[config.mk]
export PLATFORM = ihp-sg13g2
export DESIGN_NAME = sobel_window_ctrl_flat
export DESIGN_NICKNAME = d
export VERILOG_FILES = /design/src/rtl/sobel_window_ctrl_if.sv /design/src/rtl/sobel_window_ctrl.sv /design/src/flat_wrapper.sv
export SDC_FILE = /design/constraint.sdc
export NUM_CORES = 1
export LEC_CHECK = 0
export BUFFER_PORTS_ARGS = -buffer_cell sg13g2_buf_2
export CORE_ASPECT_RATIO = 0.5
export CORE_UTILIZATION = 50
export CTS_CLUSTER_DIAMETER = 60
export DETAILED_ROUTE_END_ITERATION = 6
export GPL_TIMING_DRIVEN = 0
export HOLD_SLACK_MARGIN = 0.02
export PLACE_DENSITY = 0.78
export SYNTH_ARGS = -nofsm -noshare
export SYNTH_HDL_FRONTEND = slang
export SYNTH_SLANG_ARGS = --single-unit
[constraint.sdc]
create_clock -name clk -period 1.9 [get_ports clk]
set_clock_uncertainty 0.2 [all_clocks]
set_input_delay 0.285 -clock clk [delete_from_list [all_inputs] [get_ports clk]]
set_output_delay 0.285 -clock clk [all_outputs]
set_load 0.005 [all_outputs]
[src/rtl/sobel_window_ctrl_if.sv]
// sobel_window_ctrl_if: window-aligned video timing in, position/strobes/geometry out.
// width_err exists only when WIDTH_CHECK_EN is defined.
interface sobel_window_ctrl_if #(
  parameter int COL_W = 12,
  parameter int ROW_W = 12
);
  logic hsync_in, vsync_in, de_in;
  logic [COL_W-1:0] col, width_meas;
  logic [ROW_W-1:0] row, height_meas;
  logic win_valid, frame_start, line_start, line_end, busy;
`ifdef WIDTH_CHECK_EN
  logic width_err;
  modport master(output hsync_in, vsync_in, de_in,
                 input col, row, win_valid, frame_start, line_start, line_end,
                 width_meas, height_meas, busy, width_err);
  modport slave(input hsync_in, vsync_in, de_in,
                output col, row, win_valid, frame_start, line_start, line_end,
                width_meas, height_meas, busy, width_err);
`else
  modport master(output hsync_in, vsync_in, de_in,
                 input col, row, win_valid, frame_start, line_start, line_end,
                 width_meas, height_meas, busy);
  modport slave(input hsync_in, vsync_in, de_in,
                output col, row, win_valid, frame_start, line_start, line_end,
                width_meas, height_meas, busy);
`endif
endinterface

[src/rtl/sobel_window_ctrl.sv]
// sobel_window_ctrl: tracks newest-pixel row/col, qualifies the 3x3 window, emits frame/line strobes
// and measures frame geometry. WIDTH_CHECK_EN adds a sticky width_err against the row-0 line width.
module sobel_window_ctrl #(
  parameter int COL_W    = 12,
  parameter int ROW_W    = 12,
  parameter int MIN_ROWS = 2,
  parameter int MIN_COLS = 2
) (
  input logic clk,
  input logic rst_n,
  sobel_window_ctrl_if.slave v
);
  typedef enum logic [1:0] {IDLE, HBLANK, ACTIVE} state_t;
  state_t state, state_n;
  logic vs_q, de_q, vs_rise, de_rise, de_fall;
  logic fs_n, ls_n, le_n, win_n;
  logic [COL_W-1:0] col_n, col_inc, width_n;
  logic [ROW_W-1:0] row_n, row_inc, height_n;
  assign vs_rise = v.vsync_in & ~vs_q;
  assign de_rise = v.de_in & ~de_q;
  assign de_fall = ~v.de_in & de_q;
  assign col_inc = &v.col ? v.col : v.col + 1'b1;
  assign row_inc = &v.row ? v.row : v.row + 1'b1;
  assign v.busy  = state != IDLE;
  always_comb begin
    state_n  = state;
    col_n    = v.col;
    row_n    = v.row;
    width_n  = v.width_meas;
    height_n = v.height_meas;
    fs_n     = 1'b0;
    ls_n     = 1'b0;
    le_n     = 1'b0;
    if (vs_rise) begin
      // an aborted line counts toward the measured height; no line_end for it
      height_n = state == ACTIVE ? row_inc : state == HBLANK ? v.row : v.height_meas;
      fs_n     = 1'b1;
      row_n    = '0;
      col_n    = '0;
      state_n  = HBLANK;
      if (de_rise && state != ACTIVE) begin
        ls_n    = 1'b1;
        state_n = ACTIVE;
      end
    end else if (state == HBLANK && de_rise) begin
      ls_n    = 1'b1;
      col_n   = '0;
      state_n = ACTIVE;
    end else if (state == ACTIVE && de_fall) begin
      le_n    = 1'b1;
      width_n = col_inc;
      row_n   = row_inc;
      state_n = HBLANK;
    end else if (state == ACTIVE && v.de_in) begin
      col_n = col_inc;
    end
  end
  assign win_n = state_n == ACTIVE && v.de_in && row_n >= ROW_W'(MIN_ROWS) && col_n >= COL_W'(MIN_COLS);
  always_ff @(posedge clk or negedge rst_n) begin
    if (!rst_n) begin
      state         <= IDLE;
      vs_q          <= 1'b0;
      de_q          <= 1'b0;
      v.col         <= '0;
      v.row         <= '0;
      v.width_meas  <= '0;
      v.height_meas <= '0;
      v.frame_start <= 1'b0;
      v.line_start  <= 1'b0;
      v.line_end    <= 1'b0;
      v.win_valid   <= 1'b0;
    end else begin
      state         <= state_n;
      vs_q          <= v.vsync_in;
      de_q          <= v.de_in;
      v.col         <= col_n;
      v.row         <= row_n;
      v.width_meas  <= width_n;
      v.height_meas <= height_n;
      v.frame_start <= fs_n;
      v.line_start  <= ls_n;
      v.line_end    <= le_n;
      v.win_valid   <= win_n;
    end
  end
`ifdef WIDTH_CHECK_EN
  logic [COL_W-1:0] ref_width;
  always_ff @(posedge clk or negedge rst_n) begin
    if (!rst_n) begin
      ref_width   <= '0;
      v.width_err <= 1'b0;
    end else if (fs_n) begin
      v.width_err <= 1'b0;
    end else if (le_n && v.row == '0) begin
      ref_width <= width_n;
    end else if (le_n && width_n != ref_width) begin
      v.width_err <= 1'b1;
    end
  end
`endif
endmodule

[src/flat_wrapper.sv]
// flat-port wrapper written by rule: the top's interface ports become plain ports
module sobel_window_ctrl_flat 
#(
  parameter int COL_W    = 12,
  parameter int ROW_W    = 12,
  parameter int MIN_ROWS = 2,
  parameter int MIN_COLS = 2
)
  (clk, rst_n, v_hsync_in, v_vsync_in, v_de_in, v_col, v_row, v_win_valid, v_frame_start, v_line_start, v_line_end, v_width_meas, v_height_meas, v_busy);
  sobel_window_ctrl_if #(.COL_W(COL_W), .ROW_W(ROW_W)) v_i ();
  input logic clk;
  input logic rst_n;
  input wire logic [$bits(v_i.hsync_in)-1:0] v_hsync_in;
  input wire logic [$bits(v_i.vsync_in)-1:0] v_vsync_in;
  input wire logic [$bits(v_i.de_in)-1:0] v_de_in;
  output wire logic [$bits(v_i.col)-1:0] v_col;
  output wire logic [$bits(v_i.row)-1:0] v_row;
  output wire logic [$bits(v_i.win_valid)-1:0] v_win_valid;
  output wire logic [$bits(v_i.frame_start)-1:0] v_frame_start;
  output wire logic [$bits(v_i.line_start)-1:0] v_line_start;
  output wire logic [$bits(v_i.line_end)-1:0] v_line_end;
  output wire logic [$bits(v_i.width_meas)-1:0] v_width_meas;
  output wire logic [$bits(v_i.height_meas)-1:0] v_height_meas;
  output wire logic [$bits(v_i.busy)-1:0] v_busy;
  assign v_i.hsync_in = v_hsync_in;
  assign v_i.vsync_in = v_vsync_in;
  assign v_i.de_in = v_de_in;
  assign v_col = v_i.col;
  assign v_row = v_i.row;
  assign v_win_valid = v_i.win_valid;
  assign v_frame_start = v_i.frame_start;
  assign v_line_start = v_i.line_start;
  assign v_line_end = v_i.line_end;
  assign v_width_meas = v_i.width_meas;
  assign v_height_meas = v_i.height_meas;
  assign v_busy = v_i.busy;
  sobel_window_ctrl #(.COL_W(COL_W), .ROW_W(ROW_W), .MIN_ROWS(MIN_ROWS), .MIN_COLS(MIN_COLS)) u_core (.clk(clk), .rst_n(rst_n), .v(v_i));
endmodule
[ihp-sg13g2_excerpts/config.mk]
# From ihp-sg13g2/config.mk (excerpt)
# The design's config.mk overrides what is set with ?=.
export DONT_USE_CELLS += \
sg13g2_lgcp_1 \
sg13g2_sighold \
sg13g2_slgcp_1 \
sg13g2_dfrbp_2
export MIN_ROUTING_LAYER    ?= Metal2
export MAX_ROUTING_LAYER    ?= Metal5
[ihp-sg13g2_excerpts/tech.lef]
# From ihp-sg13g2/lef/sg13g2_tech.lef (excerpt)
LAYER Metal2
  TYPE ROUTING ;
  DIRECTION VERTICAL ;
  PITCH 0.48 ;
  WIDTH 0.20 ;
END Metal2
LAYER Metal3
  TYPE ROUTING ;
  DIRECTION HORIZONTAL ;
  PITCH 0.42 ;
  WIDTH 0.20 ;
END Metal3
LAYER Metal4
  TYPE ROUTING ;
  DIRECTION VERTICAL ;
  PITCH 0.48 ;
  WIDTH 0.20 ;
END Metal4
LAYER Metal5
  TYPE ROUTING ;
  DIRECTION HORIZONTAL ;
  PITCH 0.42 ;
  WIDTH 0.20 ;
END Metal5
# From ihp-sg13g2/lef/sg13g2_stdcell.lef (excerpt)
SITE CoreSite
  CLASS CORE ;
  SIZE 0.48 BY 3.78 ;
END CoreSite
[ihp-sg13g2_excerpts/setRC.tcl]
# From ihp-sg13g2/setRC.tcl (excerpt)
# kohm/um and pF/um, for estimates until the routed wires are extracted.
set_layer_rc -layer Metal2 -resistance 2.53519E-03 -capacitance 1.69121E-04
set_layer_rc -layer Metal3 -resistance 1.54329E-03 -capacitance 1.82832E-04
set_layer_rc -layer Metal4 -resistance 6.31424E-04 -capacitance 1.66454E-04
set_layer_rc -layer Metal5 -resistance 6.84051E-04 -capacitance 8.57431E-05
set_wire_rc -signal -resistance 2.07259E-03 -capacitance 1.73072E-04
set_wire_rc -clock -resistance 2.48603E-03 -capacitance 1.44812E-04
[ihp-sg13g2_excerpts/cells.lib]
/* Excerpt of the cell library that the flow read, with its values unchanged. Cells: for some kinds
   of gate, the type with the most instances after synthesis. Some cells of the worst setup path
   after layout are included. Delay tables are given for some arcs of that path, cut to the rows and
   columns near its slews and loads. Of an arc's conditions, only those that set its delay on the
   path are kept. The other tables are samples, cut to their first index points. Other cells,
   attributes and tables are omitted. */
/* ihp-sg13g2/lib/sg13g2_stdcell_typ_1p20V_25C.lib */
library (sg13g2_stdcell_typ_1p20V_25C) {
  delay_model : table_lookup;
  capacitive_load_unit (1,pf);
  leakage_power_unit : "1pW";
  time_unit : "1ns";
  voltage_unit : "1V";
  input_threshold_pct_fall : 50;
  input_threshold_pct_rise : 50;
  nom_temperature : 25;
  nom_voltage : 1.2;
  output_threshold_pct_fall : 50;
  output_threshold_pct_rise : 50;
  slew_lower_threshold_pct_fall : 20;
  slew_lower_threshold_pct_rise : 20;
  slew_upper_threshold_pct_fall : 80;
  slew_upper_threshold_pct_rise : 80;
  operating_conditions (sg13g2_stdcell_typ_1p20V_25C) {
    process : 1;
    temperature : 25;
    voltage : 1.2;
  }
  power_lut_template (POWER_7x7ds1) {
    variable_1 : input_transition_time;
    variable_2 : total_output_net_capacitance;
  }
  lu_table_template (TIMING_DELAY_7x7ds1) {
    variable_1 : input_net_transition;
    variable_2 : total_output_net_capacitance;
  }
  power_lut_template (passive_POWER_7x1ds1) {
    variable_1 : input_transition_time;
  }
  cell (sg13g2_a21oi_1) {
    area : 9.072;
    cell_leakage_power : 114.477;
    pin (Y) {
      direction : "output";
      function : "!((A1*A2)+B1)";
      internal_power () {
        related_pin : "B1";
        rise_power (POWER_7x7ds1) {
          index_1 ("0.0186, 0.0966");
          index_2 ("0.001, 0.0234, 0.039");
          values ( \
            "0.00220478, 0.00264468, 0.0026041", \
            "0.00214634, 0.00240001, 0.00244723" \
          );
        }
      }
    }
    pin (A1) {
      direction : "input";
      capacitance : 0.00301392;
      rise_capacitance : 0.00298592;
      fall_capacitance : 0.00304192;
    }
    pin (A2) {
      direction : "input";
      capacitance : 0.00304949;
      rise_capacitance : 0.00309582;
      fall_capacitance : 0.00300316;
    }
    pin (B1) {
      direction : "input";
      capacitance : 0.00287829;
      rise_capacitance : 0.0029488;
      fall_capacitance : 0.00280779;
    }
  }
  cell (sg13g2_a221oi_1) {
    area : 14.5152;
    pin (Y) {
      direction : "output";
      function : "!((A1*A2)+(B1*B2)+C1)";
      timing () {
        related_pin : "B2";
        timing_sense : negative_unate;
        timing_type : combinational;
        when : "(A1 * !A2 * B1 * !C1)";
        cell_rise (TIMING_DELAY_7x7ds1) {
          index_1 ("0.0186, 0.0966, 0.174");
          index_2 ("0.001, 0.0234, 0.039");
          values ( \
            "0.107336, 0.3069, 0.444153", \
            "0.136267, 0.33759, 0.475176", \
            "0.157489, 0.364341, 0.502094" \
          );
        }
      }
    }
    pin (A1) {
      direction : "input";
      capacitance : 0.00296655;
      rise_capacitance : 0.00294125;
      fall_capacitance : 0.00299185;
    }
    pin (A2) {
      direction : "input";
      capacitance : 0.00300247;
      rise_capacitance : 0.00305076;
      fall_capacitance : 0.00295419;
    }
    pin (B1) {
      direction : "input";
      capacitance : 0.00292453;
      rise_capacitance : 0.00291621;
      fall_capacitance : 0.00293285;
    }
    pin (B2) {
      direction : "input";
      capacitance : 0.00302059;
      rise_capacitance : 0.00308525;
      fall_capacitance : 0.00295594;
    }
    pin (C1) {
      direction : "input";
      capacitance : 0.0028559;
      rise_capacitance : 0.00293337;
      fall_capacitance : 0.00277843;
    }
  }
  cell (sg13g2_dfrbpq_1) {
    area : 48.9888;
    cell_leakage_power : 510.516;
    pin (Q) {
      direction : "output";
      function : "IQ";
      timing () {
        related_pin : "CLK";
        timing_sense : non_unate;
        timing_type : rising_edge;
        cell_rise (TIMING_DELAY_7x7ds1) {
          index_1 ("0.0186, 0.0966");
          index_2 ("0.0234, 0.039, 0.0648");
          values ( \
            "0.221556, 0.264872, 0.336742", \
            "0.259702, 0.303134, 0.374646" \
          );
        }
      }
    }
    pin (CLK) {
      direction : "input";
      capacitance : 0.00276968;
      rise_capacitance : 0.00296935;
      fall_capacitance : 0.00253673;
      internal_power () {
        rise_power (passive_POWER_7x1ds1) {
          index_1 ("0.0186, 0.0966, 0.174");
          values ( \
            "0.0110468, 0.0106605, 0.0106869" \
          );
        }
      }
    }
    pin (D) {
      direction : "input";
      capacitance : 0.00141962;
      rise_capacitance : 0.00140953;
      fall_capacitance : 0.00142972;
    }
    pin (RESET_B) {
      direction : "input";
      capacitance : 0.00508666;
      rise_capacitance : 0.00509659;
      fall_capacitance : 0.00507838;
    }
    ff (IQ,IQN) {
      clear : "RESET_B'";
      clocked_on : "CLK";
      next_state : "D";
    }
  }
  cell (sg13g2_mux2_1) {
    area : 18.144;
    pin (X) {
      direction : "output";
      function : "(!S*A0)+(S*A1)";
      timing () {
        related_pin : "S";
        timing_sense : negative_unate;
        timing_type : combinational;
        when : "(A0 * !A1)";
        cell_fall (TIMING_DELAY_7x7ds1) {
          index_1 ("0.0966, 0.174");
          index_2 ("0.001, 0.0234, 0.039");
          values ( \
            "0.171992, 0.237997, 0.274246", \
            "0.193266, 0.259153, 0.295551" \
          );
        }
      }
    }
    pin (A0) {
      direction : "input";
      capacitance : 0.00278055;
      rise_capacitance : 0.00282301;
      fall_capacitance : 0.00273808;
    }
    pin (A1) {
      direction : "input";
      capacitance : 0.00288461;
      rise_capacitance : 0.0029269;
      fall_capacitance : 0.00284232;
    }
    pin (S) {
      direction : "input";
      capacitance : 0.00505031;
      rise_capacitance : 0.00509659;
      fall_capacitance : 0.00500403;
    }
  }
  cell (sg13g2_nand4_1) {
    area : 10.8864;
    pin (Y) {
      direction : "output";
      function : "!(A*B*C*D)";
      timing () {
        related_pin : "D";
        timing_sense : negative_unate;
        timing_type : combinational;
        cell_fall (TIMING_DELAY_7x7ds1) {
          index_1 ("0.0966, 0.174");
          index_2 ("0.001, 0.0234, 0.039");
          values ( \
            "0.108794, 0.289985, 0.412895", \
            "0.1265, 0.313436, 0.436884" \
          );
        }
      }
    }
    pin (A) {
      direction : "input";
      capacitance : 0.00287103;
      rise_capacitance : 0.00290247;
      fall_capacitance : 0.00283958;
    }
    pin (B) {
      direction : "input";
      capacitance : 0.00301034;
      rise_capacitance : 0.00310698;
      fall_capacitance : 0.00291369;
    }
    pin (C) {
      direction : "input";
      capacitance : 0.00302907;
      rise_capacitance : 0.00313842;
      fall_capacitance : 0.00291972;
    }
    pin (D) {
      direction : "input";
      capacitance : 0.00299934;
      rise_capacitance : 0.00312127;
      fall_capacitance : 0.00287742;
    }
  }
  cell (sg13g2_nor2_1) {
    area : 7.2576;
    cell_leakage_power : 82.9235;
    pin (Y) {
      direction : "output";
      function : "!(A+B)";
    }
    pin (A) {
      direction : "input";
      capacitance : 0.00304068;
      rise_capacitance : 0.00301218;
      fall_capacitance : 0.00306918;
    }
    pin (B) {
      direction : "input";
      capacitance : 0.00291906;
      rise_capacitance : 0.00299277;
      fall_capacitance : 0.00284534;
    }
  }
}
---- Use of the excerpt's cells after synthesis ----
instances and area
  cell type                      count  area of all instances (um^2)
  dfrbpq_1                       56     2743.4
  nor2_1                         42     304.8
  a21oi_1                        38     344.7
  mux2_1                         12     217.7
  nand4_1                        10     108.9
  a221oi_1                       4      58.1
  types not in the excerpt (27)  189    1787.1
  all cells                      351    5564.7

---- Cell delays on the worst setup path of the routed design ----
Loads are pin plus wire capacitance. Wire resistance can move a delay away from a plain table lookup.
launch
  path type ............................... register to register
  clock arrival at the launching flip-flop .. 0.1750 ns
arcs
  cell type  pins      edge in and out  input wire delay (ns)  input transition (ns)  fanout  output load (pF)  cell delay (ns)  arrival at the output (ns)
  dfrbpq_1   CLK to Q  rise to rise     0.0000                 0.0301                 6       0.0304            0.2465           0.4215
  nand4_1    D to Y    rise to fall     0.0002                 0.1288                 1       0.0027            0.1300           0.5517
  buf_1      A to X    fall to fall     0.0000                 0.0842                 3       0.0144            0.1140           0.6657
  buf_1      A to X    fall to fall     0.0001                 0.0541                 8       0.0421            0.1651           0.8309
  nor3_2     C to Y    fall to rise     0.0004                 0.1351                 4       0.0183            0.1602           0.9915
  mux2_1     S to X    rise to fall     0.0002                 0.1689                 1       0.0065            0.2081           1.1999
  a221oi_1   A1 to Y   fall to rise     0.0001                 0.0443                 1       0.0119            0.2143           1.4143
  nor4_2     D to Y    rise to fall     0.0002                 0.2115                 1       0.0119            0.0888           1.5033
  a221oi_1   B2 to Y   fall to rise     0.0002                 0.0610                 1       0.0027            0.1387           1.6422
at the end point
  arrival ................................. 1.6422 ns
  required time ........................... 1.7352 ns
  slack ................................... 0.0930 ns

==> results.md <==
* Gpl congestion at 0.4743
* Top post-synthesis cells by area: dfrbpq_1, a21oi_1, nor2_1, o21ai_1, mux2_1
* Sequential area share after synthesis at 0.4930
* Max-cap viol count at 0
* Post-synth top area share at 0.4930
* I/O Buffers at 56
* WL final at 12.13 mm
* Filler instances at 553
* Core ar. at 0.01069 mm2
* Worst hold start: u_core.v.height_meas[11]$_DFFE_PN0P_
* Power per standard cell area at 456.2 mW/mm2
* Pins over their fanout limit at 0
* Worst endpoint required time at 1740 ps
* Crit. End Element: flip-flop
* Initial core utilization at 0.5207
* Clk buf depth at 2
* Rel. slew slack at 0.8768
* Metal3 wire length at 4.983 mm
* Gr ovfl total at 0
* First-pass GRT wire length at 19.20 mm
* Seq. cell area at 0.002743 mm2
* Root buf cell: buf_8
* Final setup TNS at 0 ps
* Multi-input logic area at 0.002618 mm2
* Initial antenna violation count at 0
* VDD IR-drop max at 3.896 mV
* Hold Path Depth at 2
* Tmin final at 1807 ps
* Status: completed
* Synthesized Nets at 356
* Lkg Pwr at 288.1 nW
* DR vias/cell at 6.536
* Crit Path Class: flip-flop to flip-flop
* Drt pass-1 iters at 4
* Clk Latency, worst-skew pair at 180 ps
* Vias in the first global route at 2941
* Area leader, netlist: dfrbpq_1
* CTS tree: built
* Hold WC Path Type: flip-flop to flip-flop
* Worst Tran Pin Value at 309.0 ps
* Tot Pwr at 3.042 mW
* Die area at 0.02019 mm2
* Most numerous cell in the Yosys netlist: dfrbpq_1
* Crit Path Max Fanout at 8
* CTS Buf Count at 9
* Clk pin slew, worst setup/hold paths at 30 ps
* Num tapcells at 0
* Pin count of the biggest net entering global routing at 9
* Launch point of the worst path: u_core.v.col[2]$_DFF_PN0_
* Antenna Nets Post-Route at 0
* Yosys warnings at 1
* Die width at 184.2 um
* Fmax at 553.4 MHz
* Syn Inst Count at 351
* Layout cell share with drive strength beyond 1 at 0.1895
* Vias at 3000
* Final Cycle Share at 0.9511
* #FFs+latches synth at 56
* Gr usage total at 0.08071
* Routed length per instance at 26.42 um
* Die H at 109.6 um
* Final hold vios at 0
* CTS Sinks at 56
* Std-Cell Rows at 19
* Mapped Area at 0.005565 mm2
* Remaining DRCs at 0
* Final setup fails at 0
* Number of top-level pins at 58
* Crit path launch type: flip-flop
* Mean post-synth cell area at 15.85 um2
* Pins Over Slew Limit at 0
* R2R depth at 8
* Critical path arrival at 1640 ps
* Nets@finish at 466
* Post-synth top flop: dfrbpq_1
* Synth-to-layout area growth at 19.82%
* Synth unique cells at 33
* Metal4 routed wirelength at 523 um
* ANT cells at 0
* Post-synth top cells: dfrbpq_1, nor2_1, a21oi_1
* H-tree depth at 3
* Metal2 Wirelength at 6.620 mm
* Reg-to-reg startpoint: u_core.v.col[2]$_DFF_PN0_
* Detail Placement HPWL at 9.217 mm
* Detailed Route Iter0 Violations at 289
-- metrics by stage --
| stage | cells | utilization | instance area, um2 | hold WS, ps | setup slack, ps |
|---|---|---|---|---|---|
| after floorplan | 351 | - | 5565 | 69.96 | 383.8 |
| after global placement | 407 | 0.5683 | 6073 | 69.92 | 2.732 |
| after detailed placement | 438 | 0.5893 | 6298 | 88.63 | -249.1 |
| after CTS | 449 | 0.6127 | 6548 | 97.60 | 10.62 |
| after global routing | 459 | 0.6239 | 6668 | 122.9 | -21.76 |
| final | 459 | 0.6239 | 6668 | 93.64 | 92.98 |
-- report_power, final --
part	internal (mW)	switching (mW)
clock network	0.348	0.266
logic	0.236	0.299
registers	1.81	0.0796
total	2.40	0.644
-- cell families after synthesis --
family,share of synthesized area
flops,0.4930
simple gates,0.2703
mux,0.03913
xor+xnor,0.007825
buf+inv,0.04304
compound gates,0.1467
-- critical path: stages (launching register included) --
cell	delay (ps)
dfrbpq_1	250
nand4_1	130
buf_1	110
buf_1	170
nor3_2	160
mux2_1	210
a221oi_1	210
nor4_2	90
a221oi_1	140
-- routing by layer --
layer | GRT usage | share of wire | vias up
Metal5 | 0 | 0.000082 | -
Metal4 | 0 | 0.043 | 4
Metal3 | 0.1191 | 0.41 | 105
Metal2 | 0.2143 | 0.55 | 1369
Metal1 | - | - | 1522
-- path summary, 6_finish.rpt --
| kind | to | slack [ps] |
|---|---|---|
| min reg2reg | u_core.v.height_meas[11]$_DFFE_PN0P_ | 90 |
| min in group asynchronous | u_core.v.width_meas[4]$_DFFE_PN0P_ | 400 |
| max reg2reg | u_core.v.win_valid$_DFF_PN0_ | 90 |
| max | u_core.v.win_valid$_DFF_PN0_ | 90 |
| min | u_core.v.height_meas[11]$_DFFE_PN0P_ | 90 |
| max in group asynchronous | u_core.v.row[5]$_DFF_PN0_ | 550 |
-- placed cells by master (no fill, tap or decap), drive strengths merged, types with 5 or more instances in the layout --
master / synthesis / final
buf: 16 / 122
dfrbpq: 56 / 56
nor2: 43 / 43
a21oi: 38 / 38
o21ai: 32 / 32
nor3: 24 / 24
inv: 19 / 19
nand2: 18 / 18
nand3: 14 / 14
mux2: 12 / 12
nand4: 10 / 10
nand2b: 9 / 9
and2: 9 / 9
a21o: 8 / 8
and3: 7 / 7
nor2b: 7 / 7
nor4: 7 / 7
and4: 5 / 5
-- flip-flops by register name, indices dropped and copies added, names as in the netlist --
signal and count:
u_core.v.row 12, u_core.v.line_start 1, u_core.vs_q 1, u_core.v.height_meas 12
u_core.v.win_valid 1, u_core.v.frame_start 1, u_core.de_q 1, u_core.v.col 12
u_core.v.width_meas 12, u_core.v.line_end 1, u_core.state 2
-- cell type report --
| type | instances | share of cell area |
|---|---|---|
| plain buffers | 16 | 0.02041 |
| clock buffers | 9 | 0.03184 |
| inverters | 19 | 0.01551 |
| multi-input cells | 260 | 0.3927 |
| flip-flops and latches | 56 | 0.4114 |
| repair buffers | 99 | 0.1282 |
-- repair_timing --
item / CTS / global route
pin swaps: 0 / 4
setup buffers: 0 / 10
endpoints found under the setup margin: 12 / 16
hold buffers: 2 / 0
resized for setup: 2 / 8
hold endpoints to repair: 2 / 0
Note: power is estimated with default switching activity, not from simulation.
